===== src/rtl/axi4lite_pkg.sv =====
// Shared types and address-decode helpers for the AXI4-Lite register slave.
package axi4lite_pkg;

  typedef enum logic [1:0] {
    OKAY   = 2'd0,
    EXOKAY = 2'd1,
    SLVERR = 2'd2,
    DECERR = 2'd3
  } resp_t;

  function automatic logic addr_hit(
    input logic [63:0] addr,
    input logic [63:0] base,
    input int          nregs,
    input int          n
  );
    return (addr >= base) &&
           (addr < base + 64'(nregs) * 64'(n));
  endfunction

  // n is always a power-of-two constant, so this folds to a shift
  function automatic logic [63:0] addr_idx(
    input logic [63:0] addr,
    input logic [63:0] base,
    input int          n
  );
    return (addr - base) / 64'(n);
  endfunction

endpackage


===== src/rtl/axi4lite_wr_collect.sv =====
// One-entry AW and W holding buffers that pair address and data beats
// and emit a single-cycle commit strobe once the B channel is free.
module axi4lite_wr_collect
  import axi4lite_pkg::*;
#(
  parameter int N = 4,
  parameter int A = 32
) (
  input  logic           clk,
  input  logic           rst,
  input  logic           awvalid,
  output logic           awready,
  input  logic [A-1:0]   awaddr,
  input  logic           wvalid,
  output logic           wready,
  input  logic [8*N-1:0] wdata,
  input  logic [N-1:0]   wstrb,
  input  logic           bvalid,
  output logic           commit,
  output logic [A-1:0]   cm_addr,
  output logic [8*N-1:0] cm_data,
  output logic [N-1:0]   cm_strb
);

  logic           aw_full;
  logic           w_full;
  logic [A-1:0]   aw_q;
  logic [8*N-1:0] w_q;
  logic [N-1:0]   s_q;
  logic           aw_hs;
  logic           w_hs;

  assign awready = !rst && !aw_full;
  assign wready  = !rst && !w_full;
  assign aw_hs   = awvalid && awready;
  assign w_hs    = wvalid && wready;

  // A beat handshaking this edge counts as present, so no bubble
  assign commit = !rst && !bvalid &&
                  (aw_full || aw_hs) &&
                  (w_full || w_hs);

  assign cm_addr = aw_full ? aw_q : awaddr;
  assign cm_data = w_full ? w_q : wdata;
  assign cm_strb = w_full ? s_q : wstrb;

  always_ff @(posedge clk) begin
    if (rst) begin
      aw_full <= 1'b0;
      w_full  <= 1'b0;
      aw_q    <= '0;
      w_q     <= '0;
      s_q     <= '0;
    end else if (commit) begin
      aw_full <= 1'b0;
      w_full  <= 1'b0;
    end else begin
      if (aw_hs) begin
        aw_full <= 1'b1;
        aw_q    <= awaddr;
      end
      if (w_hs) begin
        w_full <= 1'b1;
        w_q    <= wdata;
        s_q    <= wstrb;
      end
    end
  end

endmodule


===== src/rtl/axi4lite_reg_slave.sv =====
// AXI4-Lite responder over a bank of NREGS byte-strobed registers;
// independent read and write paths, DECERR outside the window.
module axi4lite_reg_slave
  import axi4lite_pkg::*;
#(
  parameter int             N     = 4,
  parameter int             A     = 32,
  parameter int             NREGS = 16,
  parameter logic [A-1:0]   BASE  = 'h100
) (
  input  logic           Clk,
  input  logic           Rst,
  input  logic           AWVALID,
  output logic           AWREADY,
  input  logic [A-1:0]   AWADDR,
  input  logic [2:0]     AWPROT,
  input  logic           WVALID,
  output logic           WREADY,
  input  logic [8*N-1:0] WDATA,
  input  logic [N-1:0]   WSTRB,
  output logic           BVALID,
  input  logic           BREADY,
  output logic [1:0]     BRESP,
  input  logic           ARVALID,
  output logic           ARREADY,
  input  logic [A-1:0]   ARADDR,
  input  logic [2:0]     ARPROT,
  output logic           RVALID,
  input  logic           RREADY,
  output logic [8*N-1:0] RDATA,
  output logic [1:0]     RRESP
);

  localparam int DW = 8 * N;
  localparam int IW = (NREGS > 1) ? $clog2(NREGS) : 1;

  logic [DW-1:0] regs [NREGS];

  logic          commit;
  logic [A-1:0]  cm_addr;
  logic [DW-1:0] cm_data;
  logic [N-1:0]  cm_strb;

  logic          bvalid_q;
  resp_t         bresp_q;
  logic          rvalid_q;
  resp_t         rresp_q;
  logic [DW-1:0] rdata_q;

  logic [63:0]   w_idx_full;
  logic [63:0]   r_idx_full;
  logic [IW-1:0] w_idx;
  logic [IW-1:0] r_idx;
  logic          w_hit;
  logic          r_hit;
  logic          ar_hs;
  logic          unused_ok;

  axi4lite_wr_collect #(
    .N(N),
    .A(A)
  ) u_wr (
    .clk     (Clk),
    .rst     (Rst),
    .awvalid (AWVALID),
    .awready (AWREADY),
    .awaddr  (AWADDR),
    .wvalid  (WVALID),
    .wready  (WREADY),
    .wdata   (WDATA),
    .wstrb   (WSTRB),
    .bvalid  (bvalid_q),
    .commit  (commit),
    .cm_addr (cm_addr),
    .cm_data (cm_data),
    .cm_strb (cm_strb)
  );

  assign w_hit      = addr_hit(64'(cm_addr), 64'(BASE), NREGS, N);
  assign w_idx_full = addr_idx(64'(cm_addr), 64'(BASE), N);
  assign w_idx      = w_idx_full[IW-1:0];

  assign r_hit      = addr_hit(64'(ARADDR), 64'(BASE), NREGS, N);
  assign r_idx_full = addr_idx(64'(ARADDR), 64'(BASE), N);
  assign r_idx      = r_idx_full[IW-1:0];

  assign unused_ok = ^{AWPROT, ARPROT,
                       w_idx_full[63:IW],
                       r_idx_full[63:IW]};

  always_ff @(posedge Clk) begin
    if (Rst) begin
      for (int i = 0; i < NREGS; i++) regs[i] <= '0;
    end else if (commit && w_hit) begin
      for (int b = 0; b < N; b++)
        if (cm_strb[b])
          regs[w_idx][8*b +: 8] <= cm_data[8*b +: 8];
    end
  end

  always_ff @(posedge Clk) begin
    if (Rst) begin
      bvalid_q <= 1'b0;
      bresp_q  <= OKAY;
    end else if (commit) begin
      bvalid_q <= 1'b1;
      bresp_q  <= w_hit ? OKAY : DECERR;
    end else if (bvalid_q && BREADY) begin
      bvalid_q <= 1'b0;
    end
  end

  assign ARREADY = !Rst && !rvalid_q;
  assign ar_hs   = ARVALID && ARREADY;

  // Same-edge write to the same register is not forwarded: old value returns
  always_ff @(posedge Clk) begin
    if (Rst) begin
      rvalid_q <= 1'b0;
      rresp_q  <= OKAY;
      rdata_q  <= '0;
    end else if (ar_hs) begin
      rvalid_q <= 1'b1;
      rresp_q  <= r_hit ? OKAY : DECERR;
      rdata_q  <= r_hit ? regs[r_idx] : '0;
    end else if (rvalid_q && RREADY) begin
      rvalid_q <= 1'b0;
    end
  end

  assign BVALID = bvalid_q;
  assign BRESP  = bresp_q;
  assign RVALID = rvalid_q;
  assign RRESP  = rresp_q;
  assign RDATA  = rdata_q;

endmodule

===== config.mk =====
export PLATFORM = asap7
export DESIGN_NAME = axi4lite_reg_slave
export DESIGN_NICKNAME = d
export VERILOG_FILES = /design/src/rtl/axi4lite_pkg.sv /design/src/rtl/axi4lite_wr_collect.sv /design/src/rtl/axi4lite_reg_slave.sv
export SDC_FILE = /design/constraint.sdc
export NUM_CORES = 1
export LEC_CHECK = 0
export ABC_AREA = 0
export BUFFER_PORTS_ARGS = -buffer_cell BUFx2_ASAP7_75t_R
export CORE_ASPECT_RATIO = 1.1
export CORE_UTILIZATION = 35
export CORNER = TC
export DETAILED_ROUTE_END_ITERATION = 8
export PLACE_DENSITY = 0.58
export SETUP_SLACK_MARGIN = 10.0
export SLEW_MARGIN = 20
export SYNTH_ARGS = -nofsm -noshare
export SYNTH_HDL_FRONTEND = slang
export SYNTH_SLANG_ARGS = --single-unit

===== constraint.sdc =====
# times in ps, capacitances in fF
create_clock -name Clk -period 340 [get_ports Clk]
set_clock_uncertainty 20 [all_clocks]
set_input_delay 17 -clock Clk [delete_from_list [all_inputs] [get_ports Clk]]
set_output_delay 17 -clock Clk [all_outputs]
set_load 3 [all_outputs]

===== asap7_excerpts/config.mk =====
# From asap7/config.mk (excerpt)
# A value set with ?= is a default, which the design's own settings replace.
export DONT_USE_CELLS          = *x1p*_ASAP7* *xp*_ASAP7*
export DONT_USE_CELLS          += SDF* ICG*
export IO_PLACER_H             ?= M4
export IO_PLACER_V             ?= M5
export PLACE_DENSITY ?= 0.60
export MIN_ROUTING_LAYER       ?= M2
export MIN_CLK_ROUTING_LAYER   ?= M4
export MAX_ROUTING_LAYER       ?= M7

===== asap7_excerpts/tech.lef =====
# From asap7/lef/asap7_tech_1x_201209.lef (excerpt)
LAYER M1
  TYPE ROUTING ;
  DIRECTION VERTICAL ;
  PITCH 0.036 ;
  WIDTH 0.018 ;
END M1
LAYER M2
  TYPE ROUTING ;
  DIRECTION HORIZONTAL ;
  WIDTH 0.018 ;
  PITCH 0.045 0.036 ;
END M2
LAYER M3
  TYPE ROUTING ;
  DIRECTION VERTICAL ;
  PITCH 0.036 ;
  WIDTH 0.018 ;
END M3
LAYER M4
  TYPE ROUTING ;
  DIRECTION HORIZONTAL ;
  PITCH 0.048 ;
  WIDTH 0.024 ;
END M4
LAYER M5
  TYPE ROUTING ;
  DIRECTION VERTICAL ;
  PITCH 0.048 ;
  WIDTH 0.024 ;
END M5
LAYER M6
  TYPE ROUTING ;
  DIRECTION HORIZONTAL ;
  PITCH 0.064 ;
  WIDTH 0.032 ;
END M6
LAYER M7
  TYPE ROUTING ;
  DIRECTION VERTICAL ;
  PITCH 0.064 ;
  WIDTH 0.032 ;
  TYPE ROUTING ;
  DIRECTION VERTICAL ;
END M7
# From asap7/lef/asap7sc7p5t_28_R_1x_220121a.lef (excerpt)
SITE asap7sc7p5t
  CLASS CORE ;
  SIZE 0.054 BY 0.270 ;
END asap7sc7p5t

===== asap7_excerpts/setRC.tcl =====
# From asap7/setRC.tcl (excerpt)
# Resistance in kohm and capacitance in fF, per um of wire. Final timing uses extracted values instead.
set_layer_rc -layer M2 -resistance 4.62311E-02 -capacitance 1.84542E-01
set_layer_rc -layer M3 -resistance 3.63251E-02 -capacitance 1.53955E-01
set_layer_rc -layer M4 -resistance 2.03083E-02 -capacitance 1.89434E-01
set_layer_rc -layer M5 -resistance 1.93005E-02 -capacitance 1.71593E-01
set_layer_rc -layer M6 -resistance 1.18619E-02 -capacitance 1.76146E-01
set_layer_rc -layer M7 -resistance 1.25311E-02 -capacitance 1.47030E-01
set_wire_rc -signal -resistance 3.23151E-02 -capacitance 1.73323E-01
set_wire_rc -clock -resistance 5.13971E-02 -capacitance 1.44549E-01

===== asap7_excerpts/cells.lib =====
/* An excerpt, not the whole library; the values are those that the flow read. Cells: for some kinds
   of gate, the type with the most instances after synthesis of the first run. It also covers part
   of the worst setup path after synthesis of the first run. Delay tables are given for some arcs of
   that path, cut to the rows and columns near its slews and loads. Of an arc's conditions, only
   those that set its delay on the path are kept. Units and nominal conditions, the same in each
   file, are given once. Other cells, attributes and tables are omitted. */
/* asap7/lib/NLDM/asap7sc7p5t_AO_RVT_TT_nldm_211120.lib.gz */
library (asap7sc7p5t_AO_RVT_TT_nldm_211120) {
  delay_model : table_lookup;
  capacitive_load_unit (1,ff);
  leakage_power_unit : "1pW";
  time_unit : "1ps";
  voltage_unit : "1V";
  nom_temperature : 25;
  nom_voltage : 0.7;
  operating_conditions (PVT_0P7V_25C) {
    process : 1;
    temperature : 25;
    voltage : 0.7;
  }
  lu_table_template (delay_template_7x7_x1) {
    variable_1 : input_net_transition;
    variable_2 : total_output_net_capacitance;
  }
  cell (AO211x2_ASAP7_75t_R) {
    area : 0.23328;
    pin (Y) {
      direction : output;
      function : "(A1 * A2) + (B) + (C)";
      timing () {
        related_pin : "B";
        timing_sense : positive_unate;
        timing_type : combinational;
        when : "(A1 * !A2 * !C)";
        cell_fall (delay_template_7x7_x1) {
          index_1 ("20, 40, 80");
          index_2 ("1.44, 2.88, 5.76");
          values ( \
            "27.4409, 30.8965, 36.6378", \
            "31.7855, 35.3094, 41.164", \
            "37.841, 41.509, 47.4799" \
          );
        }
      }
    }
    pin (A1) {
      direction : input;
      capacitance : 0.904652;
      rise_capacitance : 0.889725;
      fall_capacitance : 0.904652;
    }
    pin (A2) {
      direction : input;
      capacitance : 0.85239;
      rise_capacitance : 0.844793;
      fall_capacitance : 0.85239;
    }
    pin (B) {
      direction : input;
      capacitance : 0.820134;
      rise_capacitance : 0.806436;
      fall_capacitance : 0.820134;
    }
    pin (C) {
      direction : input;
      capacitance : 0.859869;
      rise_capacitance : 0.859869;
      fall_capacitance : 0.858046;
    }
  }
  cell (AO21x1_ASAP7_75t_R) {
    area : 0.08748;
    leakage_power () {
      value : 121.333;
    }
    pin (Y) {
      direction : output;
      function : "(A1 * A2) + (B)";
    }
    pin (A1) {
      direction : input;
      capacitance : 0.556025;
      rise_capacitance : 0.556025;
      fall_capacitance : 0.547479;
    }
    pin (A2) {
      direction : input;
      capacitance : 0.57002;
      rise_capacitance : 0.57002;
      fall_capacitance : 0.56961;
    }
    pin (B) {
      direction : input;
      capacitance : 0.570737;
      rise_capacitance : 0.56451;
      fall_capacitance : 0.570737;
    }
  }
}
/* asap7/lib/NLDM/asap7sc7p5t_INVBUF_RVT_TT_nldm_220122.lib.gz */
library (asap7sc7p5t_INVBUF_RVT_TT_nldm_211120) {
  lu_table_template (delay_template_7x7_x1) {
    variable_1 : input_net_transition;
    variable_2 : total_output_net_capacitance;
  }
  cell (BUFx2_ASAP7_75t_R) {
    area : 0.0729;
    leakage_power () {
      value : 136.426;
    }
    pin (Y) {
      direction : output;
      function : "A";
    }
    pin (A) {
      direction : input;
      capacitance : 0.534279;
      rise_capacitance : 0.534279;
      fall_capacitance : 0.53423;
    }
  }
  cell (BUFx3_ASAP7_75t_R) {
    area : 0.08748;
    pin (Y) {
      direction : output;
      function : "A";
      timing () {
        related_pin : "A";
        timing_sense : positive_unate;
        timing_type : combinational;
        cell_fall (delay_template_7x7_x1) {
          index_1 ("10, 20, 40");
          index_2 ("2.88, 5.76, 11.52");
          values ( \
            "20.5664, 24.3236, 30.9962", \
            "24.2364, 27.9728, 34.4761", \
            "30.5576, 34.4179, 41.1153" \
          );
        }
      }
    }
    pin (A) {
      direction : input;
      capacitance : 0.62959;
      rise_capacitance : 0.62959;
      fall_capacitance : 0.629566;
    }
  }
  cell (INVx1_ASAP7_75t_R) {
    area : 0.04374;
    leakage_power () {
      value : 51.1588;
    }
    pin (Y) {
      direction : output;
      function : "!A";
      timing () {
        related_pin : "A";
        timing_sense : negative_unate;
        timing_type : combinational;
        cell_rise (delay_template_7x7_x1) {
          index_1 ("20, 40");
          index_2 ("2.88, 5.76, 11.52");
          values ( \
            "21.1646, 32.4575, 55.0418", \
            "28.2361, 39.9619, 62.513" \
          );
        }
      }
    }
    pin (A) {
      direction : input;
      capacitance : 0.619928;
      rise_capacitance : 0.619928;
      fall_capacitance : 0.619647;
    }
  }
}
/* asap7/lib/NLDM/asap7sc7p5t_OA_RVT_TT_nldm_211120.lib.gz */
library (asap7sc7p5t_OA_RVT_TT_nldm_211120) {
  lu_table_template (delay_template_7x7_x1) {
    variable_1 : input_net_transition;
    variable_2 : total_output_net_capacitance;
  }
  cell (OA211x2_ASAP7_75t_R) {
    area : 0.11664;
    leakage_power () {
      value : 158.446;
    }
    pin (Y) {
      direction : output;
      function : "(A1 * B * C) + (A2 * B * C)";
    }
    pin (A1) {
      direction : input;
      capacitance : 0.488092;
      rise_capacitance : 0.483123;
      fall_capacitance : 0.488092;
    }
    pin (A2) {
      direction : input;
      capacitance : 0.516908;
      rise_capacitance : 0.516651;
      fall_capacitance : 0.516908;
    }
    pin (B) {
      direction : input;
      capacitance : 0.393812;
      rise_capacitance : 0.393812;
      fall_capacitance : 0.387549;
    }
    pin (C) {
      direction : input;
      capacitance : 0.404454;
      rise_capacitance : 0.404454;
      fall_capacitance : 0.395856;
    }
  }
  cell (OAI21x1_ASAP7_75t_R) {
    area : 0.11664;
    pin (Y) {
      direction : output;
      function : "(!A1 * !A2) + (!B)";
      timing () {
        related_pin : "B";
        timing_sense : negative_unate;
        timing_type : combinational;
        when : "(!A1 * A2)";
        cell_rise (delay_template_7x7_x1) {
          index_1 ("10, 20, 40, 80");
          index_2 ("0.72, 1.44");
          values ( \
            "7.60253, 9.22537", \
            "10.0604, 12.2765", \
            "13.3827, 16.5399", \
            "17.9001, 22.2885" \
          );
        }
      }
    }
    pin (A1) {
      direction : input;
      capacitance : 1.1124;
      rise_capacitance : 1.1124;
      fall_capacitance : 1.09705;
    }
    pin (A2) {
      direction : input;
      capacitance : 0.952497;
      rise_capacitance : 0.952497;
      fall_capacitance : 0.952422;
    }
    pin (B) {
      direction : input;
      capacitance : 1.25069;
      rise_capacitance : 1.24855;
      fall_capacitance : 1.25069;
    }
  }
}
/* asap7/lib/NLDM/asap7sc7p5t_SEQ_RVT_TT_nldm_220123.lib */
library (asap7sc7p5t_SEQ_RVT_TT_nldm_220123) {
  lu_table_template (delay_template_7x7) {
    variable_1 : input_net_transition;
    variable_2 : total_output_net_capacitance;
  }
  cell (DFFHQNx1_ASAP7_75t_R) {
    area : 0.2916;
    leakage_power () {
      value : 229.737;
    }
    pin (QN) {
      direction : output;
      function : "IQN";
      timing () {
        related_pin : "CLK";
        timing_sense : non_unate;
        timing_type : rising_edge;
        cell_fall (delay_template_7x7) {
          index_1 ("5, 10");
          index_2 ("1.44, 2.88, 5.76, 11.52");
          values ( \
            "50.6291, 58.9449, 71.3712, 92.0028", \
            "52.3665, 60.6831, 73.1098, 93.7363" \
          );
        }
      }
    }
    pin (CLK) {
      direction : input;
      capacitance : 0.474736;
      rise_capacitance : 0.474467;
      fall_capacitance : 0.474736;
    }
    pin (D) {
      direction : input;
      capacitance : 0.558822;
      rise_capacitance : 0.558822;
      fall_capacitance : 0.555706;
    }
    ff (IQN,IQNN) {
      clocked_on : "CLK";
      next_state : "!D";
    }
  }
}
/* asap7/lib/NLDM/asap7sc7p5t_SIMPLE_RVT_TT_nldm_211120.lib.gz */
library (asap7sc7p5t_SIMPLE_RVT_TT_nldm_211120) {
  lu_table_template (delay_template_7x7_x1) {
    variable_1 : input_net_transition;
    variable_2 : total_output_net_capacitance;
  }
  cell (OR4x1_ASAP7_75t_R) {
    area : 0.10206;
    pin (Y) {
      direction : output;
      function : "(A) + (B) + (C) + (D)";
      timing () {
        related_pin : "C";
        timing_sense : positive_unate;
        timing_type : combinational;
        cell_fall (delay_template_7x7_x1) {
          index_1 ("20, 40, 80");
          index_2 ("0.72, 1.44");
          values ( \
            "39.0437, 43.1296", \
            "42.902, 46.9748", \
            "48.9047, 53.1594" \
          );
        }
      }
    }
    pin (A) {
      direction : input;
      capacitance : 0.596175;
      rise_capacitance : 0.596175;
      fall_capacitance : 0.592498;
    }
    pin (B) {
      direction : input;
      capacitance : 0.551855;
      rise_capacitance : 0.541074;
      fall_capacitance : 0.551855;
    }
    pin (C) {
      direction : input;
      capacitance : 0.547777;
      rise_capacitance : 0.537029;
      fall_capacitance : 0.547777;
    }
    pin (D) {
      direction : input;
      capacitance : 0.567232;
      rise_capacitance : 0.554792;
      fall_capacitance : 0.567232;
    }
  }
}

Word-level counts from Yosys, hierarchy flattened
Memories as Yosys holds them, arrays and structs flattened.
Cells that the tools add are included.
{"block": "op_classes", "order_cmp": 4, "n_reduce_logical": 27, "n_mux": 31, "addsub": 2, "bitwise": 1}
{"op": "$mux W32", "count": 4}
{"op": "$ge A32 B9 Y1 const B", "count": 2}
{"op": "$lt A32 B9 Y1 const B", "count": 2}
{"op": "$reduce_or A32 Y1", "count": 1}
{"op": "$mux W1", "count": 22}
{"op": "$logic_and A1 B1 Y1", "count": 14}
{"op": "$mux W4", "count": 3}
{"op": "$sub A6 B1 Y6 const B", "count": 2}
{"op": "$logic_not A1 Y1", "count": 5}
{"op": "$mux W2", "count": 2}
{"op": "$reduce_and A2 Y1", "count": 2}
{"op": "$reduce_bool A2 Y1", "count": 2}
{"op": "$logic_or A1 B1 Y1", "count": 2}
{"op": "$reduce_or A2 Y1", "count": 1}
{"op": "$not A1 Y1", "count": 1}
{"block": "totals", "regBits": 108, "out_inout_bits": 41, "mem_bits_rw": 512, "wordCells": 76, "inputBits": 113, "mem_count": 1}
{"memory": "regs", "depth": 16, "width": 32, "rd": 1, "rd_clocked_by_memory_dff": 0, "wr": 16, "line_no": "axi4lite_reg_slave.sv:37", "text": "logic [DW-1:0] regs [NREGS];"}

Logic depth before layout (Yosys ltp)
Gate-level depths: netlist of the first run.
{"block": "depth", "ltp_word": 12, "mapped_depth": 10, "ltp_nobuf": 6}

Hierarchy
Synthesis of the first run repeated with hierarchy kept, for this count alone.
{"block": "hier_totals", "cells_unflattened": 3812, "area_unflattened_um2": 470.919}
{"mod": "axi4lite_reg_slave", "instances": 1, "seq_area_each_um2": 159.797, "cells_each": 3315, "area_per_inst_um2": 414.670}
{"mod": "axi4lite_wr_collect", "instances": 1, "seq_area_each_um2": 20.412, "cells_each": 497, "area_per_inst_um2": 56.250}

Worst setup path before layout of the first run
OpenSTA, ideal clock, no wires.
{"block": "synth_path", "kind": "reg2reg", "from": "register u_wr.aw_full", "to": "memory regs[1][5] (netlist name)", "required_time_ps": 302.0, "period_less_slack_ps": 385.0, "setup_ps": 18.0, "setup_slack_ps": -45.0, "stages_incl_launch_ff": 11, "arrival_time_ps": 347.0, "path_buffers": 4, "path_cell_list": "DFFHQNx1 > INVx1 > OAI21x1 > OR4x1 > BUFx3 > BUFx2 > AO211x2 > BUFx2 > BUFx3 > OAI21x1 > OA21x2"}
{"item": "from (decl)", "line_no": "axi4lite_wr_collect.sv:25", "text": "logic aw_full;"}
{"item": "from (signal assigned)", "line_no": "axi4lite_wr_collect.sv:49", "text": "aw_full <= 1'b0;"}
{"item": "from (signal assigned)", "line_no": "axi4lite_wr_collect.sv:55", "text": "aw_full <= 1'b0;"}
{"item": "from (signal assigned)", "line_no": "axi4lite_wr_collect.sv:59", "text": "aw_full <= 1'b1;"}
{"item": "to (decl)", "line_no": "axi4lite_reg_slave.sv:37"}

The excerpt's cells in the synthesized netlist of the first run
{"lib_cell": "DFFHQNx1", "count": 616, "area_um2": 179.626}
{"lib_cell": "OA211x2", "count": 611, "area_um2": 71.267}
{"lib_cell": "AO21x1", "count": 503, "area_um2": 44.002}
{"lib_cell": "INVx1", "count": 462, "area_um2": 20.208}
{"lib_cell": "BUFx2", "count": 283, "area_um2": 20.631}
{"lib_cell": "OAI21x1", "count": 196, "area_um2": 22.861}
{"lib_cell": "BUFx3", "count": 36, "area_um2": 3.149}
{"lib_cell": "AO211x2", "count": 19, "area_um2": 4.432}
{"lib_cell": "OR4x1", "count": 15, "area_um2": 1.531}
{"lib_cell": "types not in the excerpt (20)", "count": 811, "area_um2": 82.931}
{"lib_cell": "total", "count": 3552, "area_um2": 450.639}

Cell delays on the worst setup path before layout of the first run
OpenSTA, ideal clock, no wires.
{"block": "synth_launch", "kind": "reg2reg", "launch_clock_arrival_ps": 0.0}
{"lib_cell": "DFFHQNx1", "arc": "CLK->QN", "edge_in_out": "rise->fall", "input_transition_ps": 0.0, "load_fF": 2.93, "cell_delay_ps": 57.4, "t_out_ps": 57.4}
{"lib_cell": "INVx1", "arc": "A->Y", "edge_in_out": "fall->rise", "input_transition_ps": 35.3, "load_fF": 5.80, "cell_delay_ps": 38.4, "t_out_ps": 95.8}
{"lib_cell": "OAI21x1", "arc": "A1->Y", "edge_in_out": "rise->fall", "input_transition_ps": 55.8, "load_fF": 3.31, "cell_delay_ps": 25.1, "t_out_ps": 120.9}
{"lib_cell": "OR4x1", "arc": "C->Y", "edge_in_out": "fall->fall", "input_transition_ps": 30.9, "load_fF": 0.63, "cell_delay_ps": 40.6, "t_out_ps": 161.5}
{"lib_cell": "BUFx3", "arc": "A->Y", "edge_in_out": "fall->fall", "input_transition_ps": 13.5, "load_fF": 5.46, "cell_delay_ps": 25.2, "t_out_ps": 186.7}
{"lib_cell": "BUFx2", "arc": "A->Y", "edge_in_out": "fall->fall", "input_transition_ps": 16.8, "load_fF": 8.24, "cell_delay_ps": 35.1, "t_out_ps": 221.8}
{"lib_cell": "AO211x2", "arc": "B->Y", "edge_in_out": "fall->fall", "input_transition_ps": 31.8, "load_fF": 0.53, "cell_delay_ps": 27.8, "t_out_ps": 249.6}
{"lib_cell": "BUFx2", "arc": "A->Y", "edge_in_out": "fall->fall", "input_transition_ps": 8.1, "load_fF": 8.13, "cell_delay_ps": 31.8, "t_out_ps": 281.4}
{"lib_cell": "BUFx3", "arc": "A->Y", "edge_in_out": "fall->fall", "input_transition_ps": 31.4, "load_fF": 7.18, "cell_delay_ps": 33.3, "t_out_ps": 314.7}
{"lib_cell": "OAI21x1", "arc": "B->Y", "edge_in_out": "fall->rise", "input_transition_ps": 21.0, "load_fF": 0.57, "cell_delay_ps": 9.8, "t_out_ps": 324.5}
{"lib_cell": "OA21x2", "arc": "B->Y", "edge_in_out": "rise->rise", "input_transition_ps": 18.2, "load_fF": 0.56, "cell_delay_ps": 22.6, "t_out_ps": 347.0}
{"block": "synth_path_end", "arrival_time_ps": 347.0, "required_time_ps": 302.0, "setup_slack_ps": -45.0}

==> flow_summary.json, run 1 <==
{
  "place.gp.congestion": 0.567,
  "design.die.area_mm2": 0.00144,
  "end_kind": "flop",
  "cts_buffer_depth": 3,
  "pwr-share-clk": 0.377,
  "grt_pass1_vias": 30582,
  "ant_nets": 0,
  "yosysWarnings": 1,
  "grt_use_total": 0.100,
  "ios": 154,
  "vdd_drop_max_v": 0.00394,
  "gr-total-overflow": 0,
  "ctsHtreeMaxLevel": 2,
  "rows": 139,
  "synthCells": 3552,
  "syn-num-nets": 3665,
  "numPortBuffers": 143,
  "areaGrowthSynthToFinish_pct": 15.5,
  "worstPathCellList": "INVx2, OR4x1, OR4x2, BUFx6f, AO211x2, BUFx6f, BUFx12f, OA211x2, AO21x1",
  "drt-initial-drc-count": 826,
  "die_h_um": 39.6,
  "netlist_area_um2": 451,
  "final_common_cell": "DFFHQNx1",
  "p_int_uw": 3310,
  "final.period_utilization": 1.11,
  "cp_slowest_stage_delay_ps": 66,
  "drive_gt1_frac": 0.431,
  "drc": 0,
  "required_ps": 409,
  "initial_core_util": 0.351,
  "static-leakage-power_uw": 0.543,
  "drt-total-wl_mm": 12.5,
  "rsz0062_at_grt": "true",
  "synth_comb_area_leader": "compound AO/OA/AOI/OAI gates",
  "fin_area_um2": 520,
  "hold_class": "input pin to flop",
  "ys_types": 29,
  "avgRoutedWirePerCell_um": 2.86,
  "max_freq_mhz": 2650,
  "clk_pin_slew_ps": 22,
  "p_switching_uw": 1180,
  "synth-compound-area-share": 0.396,
  "violations": "negative setup slack",
  "hpwl_mm": 7.81,
  "worstPathArrival_ps": 446,
  "yosysSeqAreaShare": 0.399,
  "ys_ff_latch": 616,
  "p_comb_frac": 0.136,
  "cts_root_buf": "BUFx8",
  "clock_latency_ps": 100,
  "tightest_slew_ps": 237,
  "relSlewSlack": 0.260,
  "first_pass_iters": 4,
  "die_w_um": 36.2,
  "avgSynthCellArea_um2": 0.127,
  "p_sw_frac": 0.263,
  "coreArea_mm2": 0.00128,
  "slew_viol_final": 0,
  "status": "finished, violations left",
  "nets": 4102,
  "via_per_inst": 8.08,
  "setup_violations": 490,
  "grt_pass1_wl_mm": 18.2,
  "finalWorstPathRequiredPeriod_ps": 377,
  "share_seq_of_total_power": 0.488,
  "finalWorstSetupSlack_ps": -37.4,
  "synth_fa_ha_area_frac": 0,
  "p_per_area_mw_per_mm2": 8620,
  "grt_start_max_net_pins": 104,
  "antenna_cells": 0,
  "hold_viol": 0,
  "cts_tree": "built",
  "crit_type": "flop to flop",
  "power_uw": 4490,
  "mostFrequentLayoutCells": "DFFHQNx1 (616), OA211x2 (611), BUFx2 (517)",
  "cts-buffers-inserted": 36,
  "cap_violations": 0,
  "cp_common_cell": "BUFx6f",
  "yosys.area_share.simple": 0.101,
  "place_area_um2": 470,
  "start_kind": "flop",
  "slowest_stage": "DFFHQNx1",
  "critPathMaxFanout": 33,
  "vias": 35248,
  "synth_xor_area_frac": 0,
  "cts.sinks": 616
}
worst paths after layout:
check	startpoint	end	slack, ps	cells after the start
worst min register to register	RDATA[30]	RDATA[30]	32	1
worst max-delay path	u_wr.aw_full	regs[8][24]	-37	9
worst min-delay path	ARVALID	RDATA[27]	0.9	5
worst max register to register	u_wr.aw_full	regs[8][24]	-37	9
repair_timing:
action | 4_1_cts | 5_1_grt
setup buffers | 4 | 4
resized for setup | 49 | 28
hold endpoints to repair | 609 | 1
hold buffers | 368 | 1
pin swaps | 11 | 11
gates cloned | 6 | 6
endpoints found under the setup margin | 511 | 537
power groups by stage:
stage | registers [uW] | clock network, uW | logic (uW)
after floorplan | 2260 | 0 | 380
after global placement | 2260 | 0 | 523
after detailed placement | 2260 | 0 | 523
after CTS | 2190 | 1700 | 595
after global routing | 2180 | 1760 | 632
final | 2190 | 1690 | 608
critical path: cells and delay by family (launching register included):
kind | cells | cell delay, ps
AO/OA/AOI/OAI | 3 | 93
buffers and inverters | 4 | 83
flip-flops | 1 | 66
AND/OR/NAND/NOR | 2 | 88
state kept, by name, indices dropped and copies added (netlist names):
name,cells
BVALID,1
BRESP,1
u_wr.s_q,4
RRESP,1
u_wr.aw_q,30
RDATA,32
u_wr.w_q,32
RVALID,1
u_wr.w_full,1
u_wr.aw_full,1
regs,512
stage by stage:
stage	hold WS, ps	setup TNS [ps]	setup WS (ps)	cells	utilization
final	0.901	-11747	-37.4	4364	0.406
after global routing	1.21	-14640	-41.4	4364	0.406
after CTS	0.101	-9503	-28.6	4351	0.403
after detailed placement	27.9	-18525	-45.3	3908	0.366
after global placement	27.6	-18894	-47.0	3908	0.366
after floorplan	7.66	-856	-2.68	3552	-
cell usage after synthesis:
master	instances	share of area
OR5x1	5	0.0013
INVx1	462	0.045
AO32x1	32	0.0083
AOI21x1	32	0.0083
NOR2x1	55	0.011
OAI22x1	32	0.010
OR3x1	15	0.0029
BUFx4f	20	0.0052
DFFHQNx1	616	0.40
BUFx2	283	0.046
BUFx3	36	0.0070
AO21x1	503	0.098
AND2x2	55	0.011
NAND3x1	5	0.0018
AO22x1	9	0.0026
AO211x2	19	0.0098
AOI211x1	32	0.012
AND4x1	4	0.00091
BUFx4	1	0.00023
OA21x2	167	0.038
NAND2x2	1	0.00032
NAND2x1	275	0.053
AND3x4	10	0.0045
AND3x1	40	0.0078
OR4x1	15	0.0034
BUFx6f	4	0.0013
OA211x2	611	0.16
OAI21x1	196	0.051
OR2x2	17	0.0033
cell families (layout without fill, tap and decap cells):
logic type      after synthesis  count (layout)
simple gates                497             497
flops                       616             616
compound gates             1633            1633
buf+inv                     806            1270
cell type report:
type,instances,area (um2)
Inverter,462,20.3
Multi-Input combinational cell,2130,227
Clock buffer,61,14.5
Timing Repair Buffer,743,68.0
Fill cell,6108,762
Sequential cell,616,180
Clock inverter,4,0.802
Tap cell,348,10.1
routing by layer:
layer	up-vias	track usage	wire length [um]
M7	-	0	0
M6	0	0	0
M5	0	0.0119	191
M4	140	0.0192	1060
M3	1887	0.205	6080
M2	19949	0.250	5130
M1	13272	-	-
(Power assumes the default switching activity.)
==> inputs of run 2 (changes only) <==
- MAX_ROUTING_LAYER: default -> M5
- SKIP_CTS_REPAIR_TIMING: default -> 1
==> flow_summary.json, run 2 (synthesis gave the netlist of run 1 again) <==
{
  "status": "finished, violations left",
  "violations": "negative setup slack",
  "gr-total-overflow": 0,
  "ctsHtreeMaxLevel": 2,
  "regMostFlops": "regs",
  "mostFrequentLayoutCells": "DFFHQNx1 (616), OA211x2 (611), BUFx2 (503)",
  "clock_latency_ps": 97,
  "place.gp.congestion": 0.624,
  "cts_tree": "built",
  "drt-total-wl_mm": 12.6,
  "vdd_drop_max_v": 0.00406,
  "nets": 4110,
  "cts-buffers-inserted": 35,
  "min_from": "ARADDR[3]",
  "vias": 35175,
  "first_pass_iters": 5,
  "grt_start_max_net_pins": 86,
  "max_freq_mhz": 2620,
  "coreArea_mm2": 0.00128,
  "areaGrowthSynthToFinish_pct": 16.1,
  "critPathMaxFanout": 30,
  "setup_violations": 506,
  "p_per_area_mw_per_mm2": 8620,
  "finalWorstSetupSlack_ps": -41.2,
  "finalWorstPathRequiredPeriod_ps": 381,
  "ant_nets": 0,
  "clk_pin_slew_ps": 18,
  "cap_violations": 0,
  "antenna_cells": 0,
  "die_w_um": 36.2,
  "cts_root_buf": "BUFx8",
  "fin_tns_setup_ps": -13971,
  "rows": 139,
  "avgRoutedWirePerCell_um": 2.88,
  "rsz0062_at_grt": "true",
  "ios": 154,
  "grt_use_total": 0.125,
  "hpwl_mm": 7.94,
  "relSlewSlack": 0.246,
  "largest_register_ffs": 512,
  "required_ps": 407,
  "start_kind": "flop",
  "hold_class": "input pin to flop",
  "grt_pass1_vias": 28700,
  "cts_buffer_depth": 3,
  "drt-initial-drc-count": 758,
  "design.die.area_mm2": 0.00144,
  "startpoint": "u_wr.aw_q[22]",
  "final_common_cell": "DFFHQNx1",
  "n_fill_cell": 6057,
  "slew_viol_final": 0,
  "drive_gt1_frac": 0.431,
  "static-leakage-power_uw": 0.551,
  "hold_viol": 0,
  "ff_latch_area_um2": 180,
  "pre_cts_ws_ps": -45.7,
  "worstPathArrival_ps": 448,
  "cts.sinks": 616,
  "multi_input_area_um2": 228,
  "die_h_um": 39.6,
  "drc": 0,
  "end_kind": "flop",
  "numPortBuffers": 143,
  "final.period_utilization": 1.12,
  "via_per_inst": 8.05,
  "crit_type": "flop to flop",
  "grt_pass1_wl_mm": 17.4,
  "tightest_slew_ps": 241,
  "initial_core_util": 0.351,
  "fin_util": 0.408,
  "r2r_start": "u_wr.aw_q[22]"
}
-- run 2: final cells by class --
cell class | count | share of cell area
multi-input combinational | 2130 | 0.435
sequential | 616 | 0.343
timing repair buffer | 752 | 0.133
inverter | 462 | 0.0388
clock buffer | 52 | 0.0279
tap | 348 | 0.0194
clock inverter | 8 | 0.00184
-- run 2: metal layers --
layer	up-vias	wire length [um]	GRT usage
M1	13284	-	-
M2	19915	5280	0.246
M3	1856	6190	0.192
M4	120	956	0.0180
M5	0	176	0.0119
M6	0	0	-
M7	-	0	-
-- run 2: per-stage QoR --
step / area, um2 / instances / hold WS [ps] / power [uW]
detailed placement: 471 / 3918 / 28.0 / 2790
CTS: 486 / 3978 / -84.3 / 4450
global route: 523 / 4368 / 0.679 / 4590
global placement: 471 / 3918 / 27.4 / 2790
finish: 523 / 4368 / 2.79 / 4510
floorplan: 456 / 3552 / 7.66 / 2640
-- run 2: worst paths after layout --
path	end	slack (ps)	cells after the start
setup reg to reg	regs[9][17]	-41	9
setup / recovery	regs[9][17]	-41	9
hold / removal	RDATA[2]	3	5
hold reg to reg	RDATA[30]	32	1
-- run 2: critical path, stage by stage, from the launching register on --
cell and delay, ps:
DFFHQNx1 57, AND4x1 38, NAND3x1 14, OR4x1 57
BUFx6f 29, AO211x2 34, BUFx3 29, BUFx12f 22
OA211x2 36, AO21x1 23
-- run 2: power by group --
group | total [uW] | leakage, uW | switching (uW) | internal [uW]
Clock | 1720 | 0.0237 | 798 | 922
Sequential | 2190 | 0.135 | 14.1 | 2170
Combinational | 608 | 0.393 | 365 | 243
==> inputs of run 3 (changes only) <==
- CORE_ASPECT_RATIO: 1.1 -> default
- CORE_MARGIN: default -> 0.5
- SETUP_SLACK_MARGIN: 10.0 -> default
==> flow_summary.json, run 3 (synthesis gave the netlist of run 1 again) <==
{
  "cap_violations": 0,
  "n_fill_cell": 6049,
  "grt_pass1_vias": 28668,
  "mostFrequentLayoutCells": "DFFHQNx1 (616), OA211x2 (611), AO21x1 (502), BUFx2 (502), INVx1 (457)",
  "drt-initial-drc-count": 961,
  "p_per_area_mw_per_mm2": 8650,
  "place.gp.congestion": 0.629,
  "ios": 154,
  "worstPathArrival_ps": 447,
  "hpwl_mm": 7.78,
  "fin_tns_setup_ps": -10997,
  "ff_latch_area_um2": 180,
  "initial_core_util": 0.353,
  "numPortBuffers": 143,
  "drt-total-wl_mm": 12.4,
  "instances_no_fill": 4339,
  "tightest_slew_ps": 387,
  "largest_register_ffs": 512,
  "violations": "max-slew violations, negative setup slack",
  "nets": 4098,
  "hold_viol": 0,
  "rsz0062_at_grt": "true",
  "required_ps": 406,
  "critPathMaxFanout": 50,
  "final_common_cell": "DFFHQNx1",
  "fin_util": 0.405,
  "grt_start_max_net_pins": 96,
  "final.period_utilization": 1.12,
  "gr-total-overflow": 0,
  "cts_buffer_depth": 3,
  "crit_type": "flop to flop",
  "place_area_um2": 470,
  "regMostFlops": "regs",
  "via_per_inst": 8.11,
  "slew_viol_final": 65,
  "max_freq_mhz": 2630,
  "rows": 132,
  "grt_use_total": 0.131,
  "dp.cells": 3895,
  "die_w_um": 36.9,
  "areaGrowthSynthToFinish_pct": 14.6,
  "antenna_cells": 0,
  "cts_tree": "built",
  "avgRoutedWirePerCell_um": 2.85,
  "ant_nets": 0,
  "die_h_um": 36.9,
  "ctsHtreeMaxLevel": 2,
  "end_kind": "flop",
  "relSlewSlack": -0.211,
  "start_kind": "flop",
  "coreArea_mm2": 0.00128,
  "clock_latency_ps": 96,
  "vdd_drop_max_v": 0.00423,
  "multi_input_area_um2": 225,
  "vias": 35170,
  "status": "finished, violations left",
  "grt_pass1_wl_mm": 17.2,
  "first_pass_iters": 4,
  "drive_gt1_frac": 0.428,
  "cts-buffers-inserted": 36,
  "drc": 0,
  "fin_area_um2": 516,
  "cts_root_buf": "BUFx8",
  "cts.sinks": 616,
  "clk_pin_slew_ps": 18,
  "hold_class": "input pin to flop",
  "static-leakage-power_uw": 0.537,
  "pre_cts_ws_ps": -43.6,
  "setup_violations": 509,
  "design.die.area_mm2": 0.00136,
  "finalWorstSetupSlack_ps": -40.8,
  "finalWorstPathRequiredPeriod_ps": 381
}
run 3: cell count changes in the layout (fill, tap and decap cells not counted), moves of 3 or more:
| cell | change |
|---|---|
| AND3x4 | -24 |
| AND3x2 | +19 |
| BUFx12f | -18 |
| BUFx6f | +8 |
| AND3x1 | +5 |
| BUFx10 | -3 |
| BUFx4f | +3 |
run 3: worst paths after layout:
kind,startpoint,endpoint,slack (ps),cells after the start
worst max register to register,u_wr.aw_full,regs[14][16],-41,8
worst min register to register,RDATA[23],RDATA[23],32,1
worst min-delay path,BREADY,BVALID,6,8
worst max-delay path,u_wr.aw_full,regs[14][16],-41,8
run 3: metal layers:
layer	global-route usage	vias up	routed length, um
M7	-	-	0
M6	-	0	0
M5	0.0118	0	176
M4	0.0209	138	1040
M3	0.195	1913	5900
M2	0.263	19859	5250
M1	-	13260	-
run 3: final cells by class:
| class | instances | share of cell area |
|---|---|---|
| Sequential cell | 616 | 0.348 |
| Clock inverter | 6 | 0.00155 |
| Timing Repair Buffer | 739 | 0.129 |
| Clock buffer | 55 | 0.0276 |
| Multi-Input combinational cell | 2130 | 0.436 |
| Inverter | 462 | 0.0393 |
| Tap cell | 331 | 0.0187 |
run 3: through the flow:
step | hold slack (ps) | total power, uW
after floorplan | 7.66 | 2640
after global placement | 27.3 | 2790
after detailed placement | 27.6 | 2790
after CTS | -80.6 | 4400
after global routing | 1.17 | 4550
final | 6.36 | 4470
run 3: worst max-delay path: stages, from the launching register on:
cell      delay, ps
DFFHQNx1         62
INVx2            12
OR4x1            35
OR4x1            50
BUFx6f           26
AO211x2          34
BUFx24           34
OA211x2          46
AO21x1           23
run 3: where the power goes:
group | leakage (uW) | internal, uW | switching (uW) | total (uW)
clock network | 0.0227 | 883 | 792 | 1680
registers | 0.135 | 2170 | 13.8 | 2190
logic | 0.379 | 239 | 364 | 604
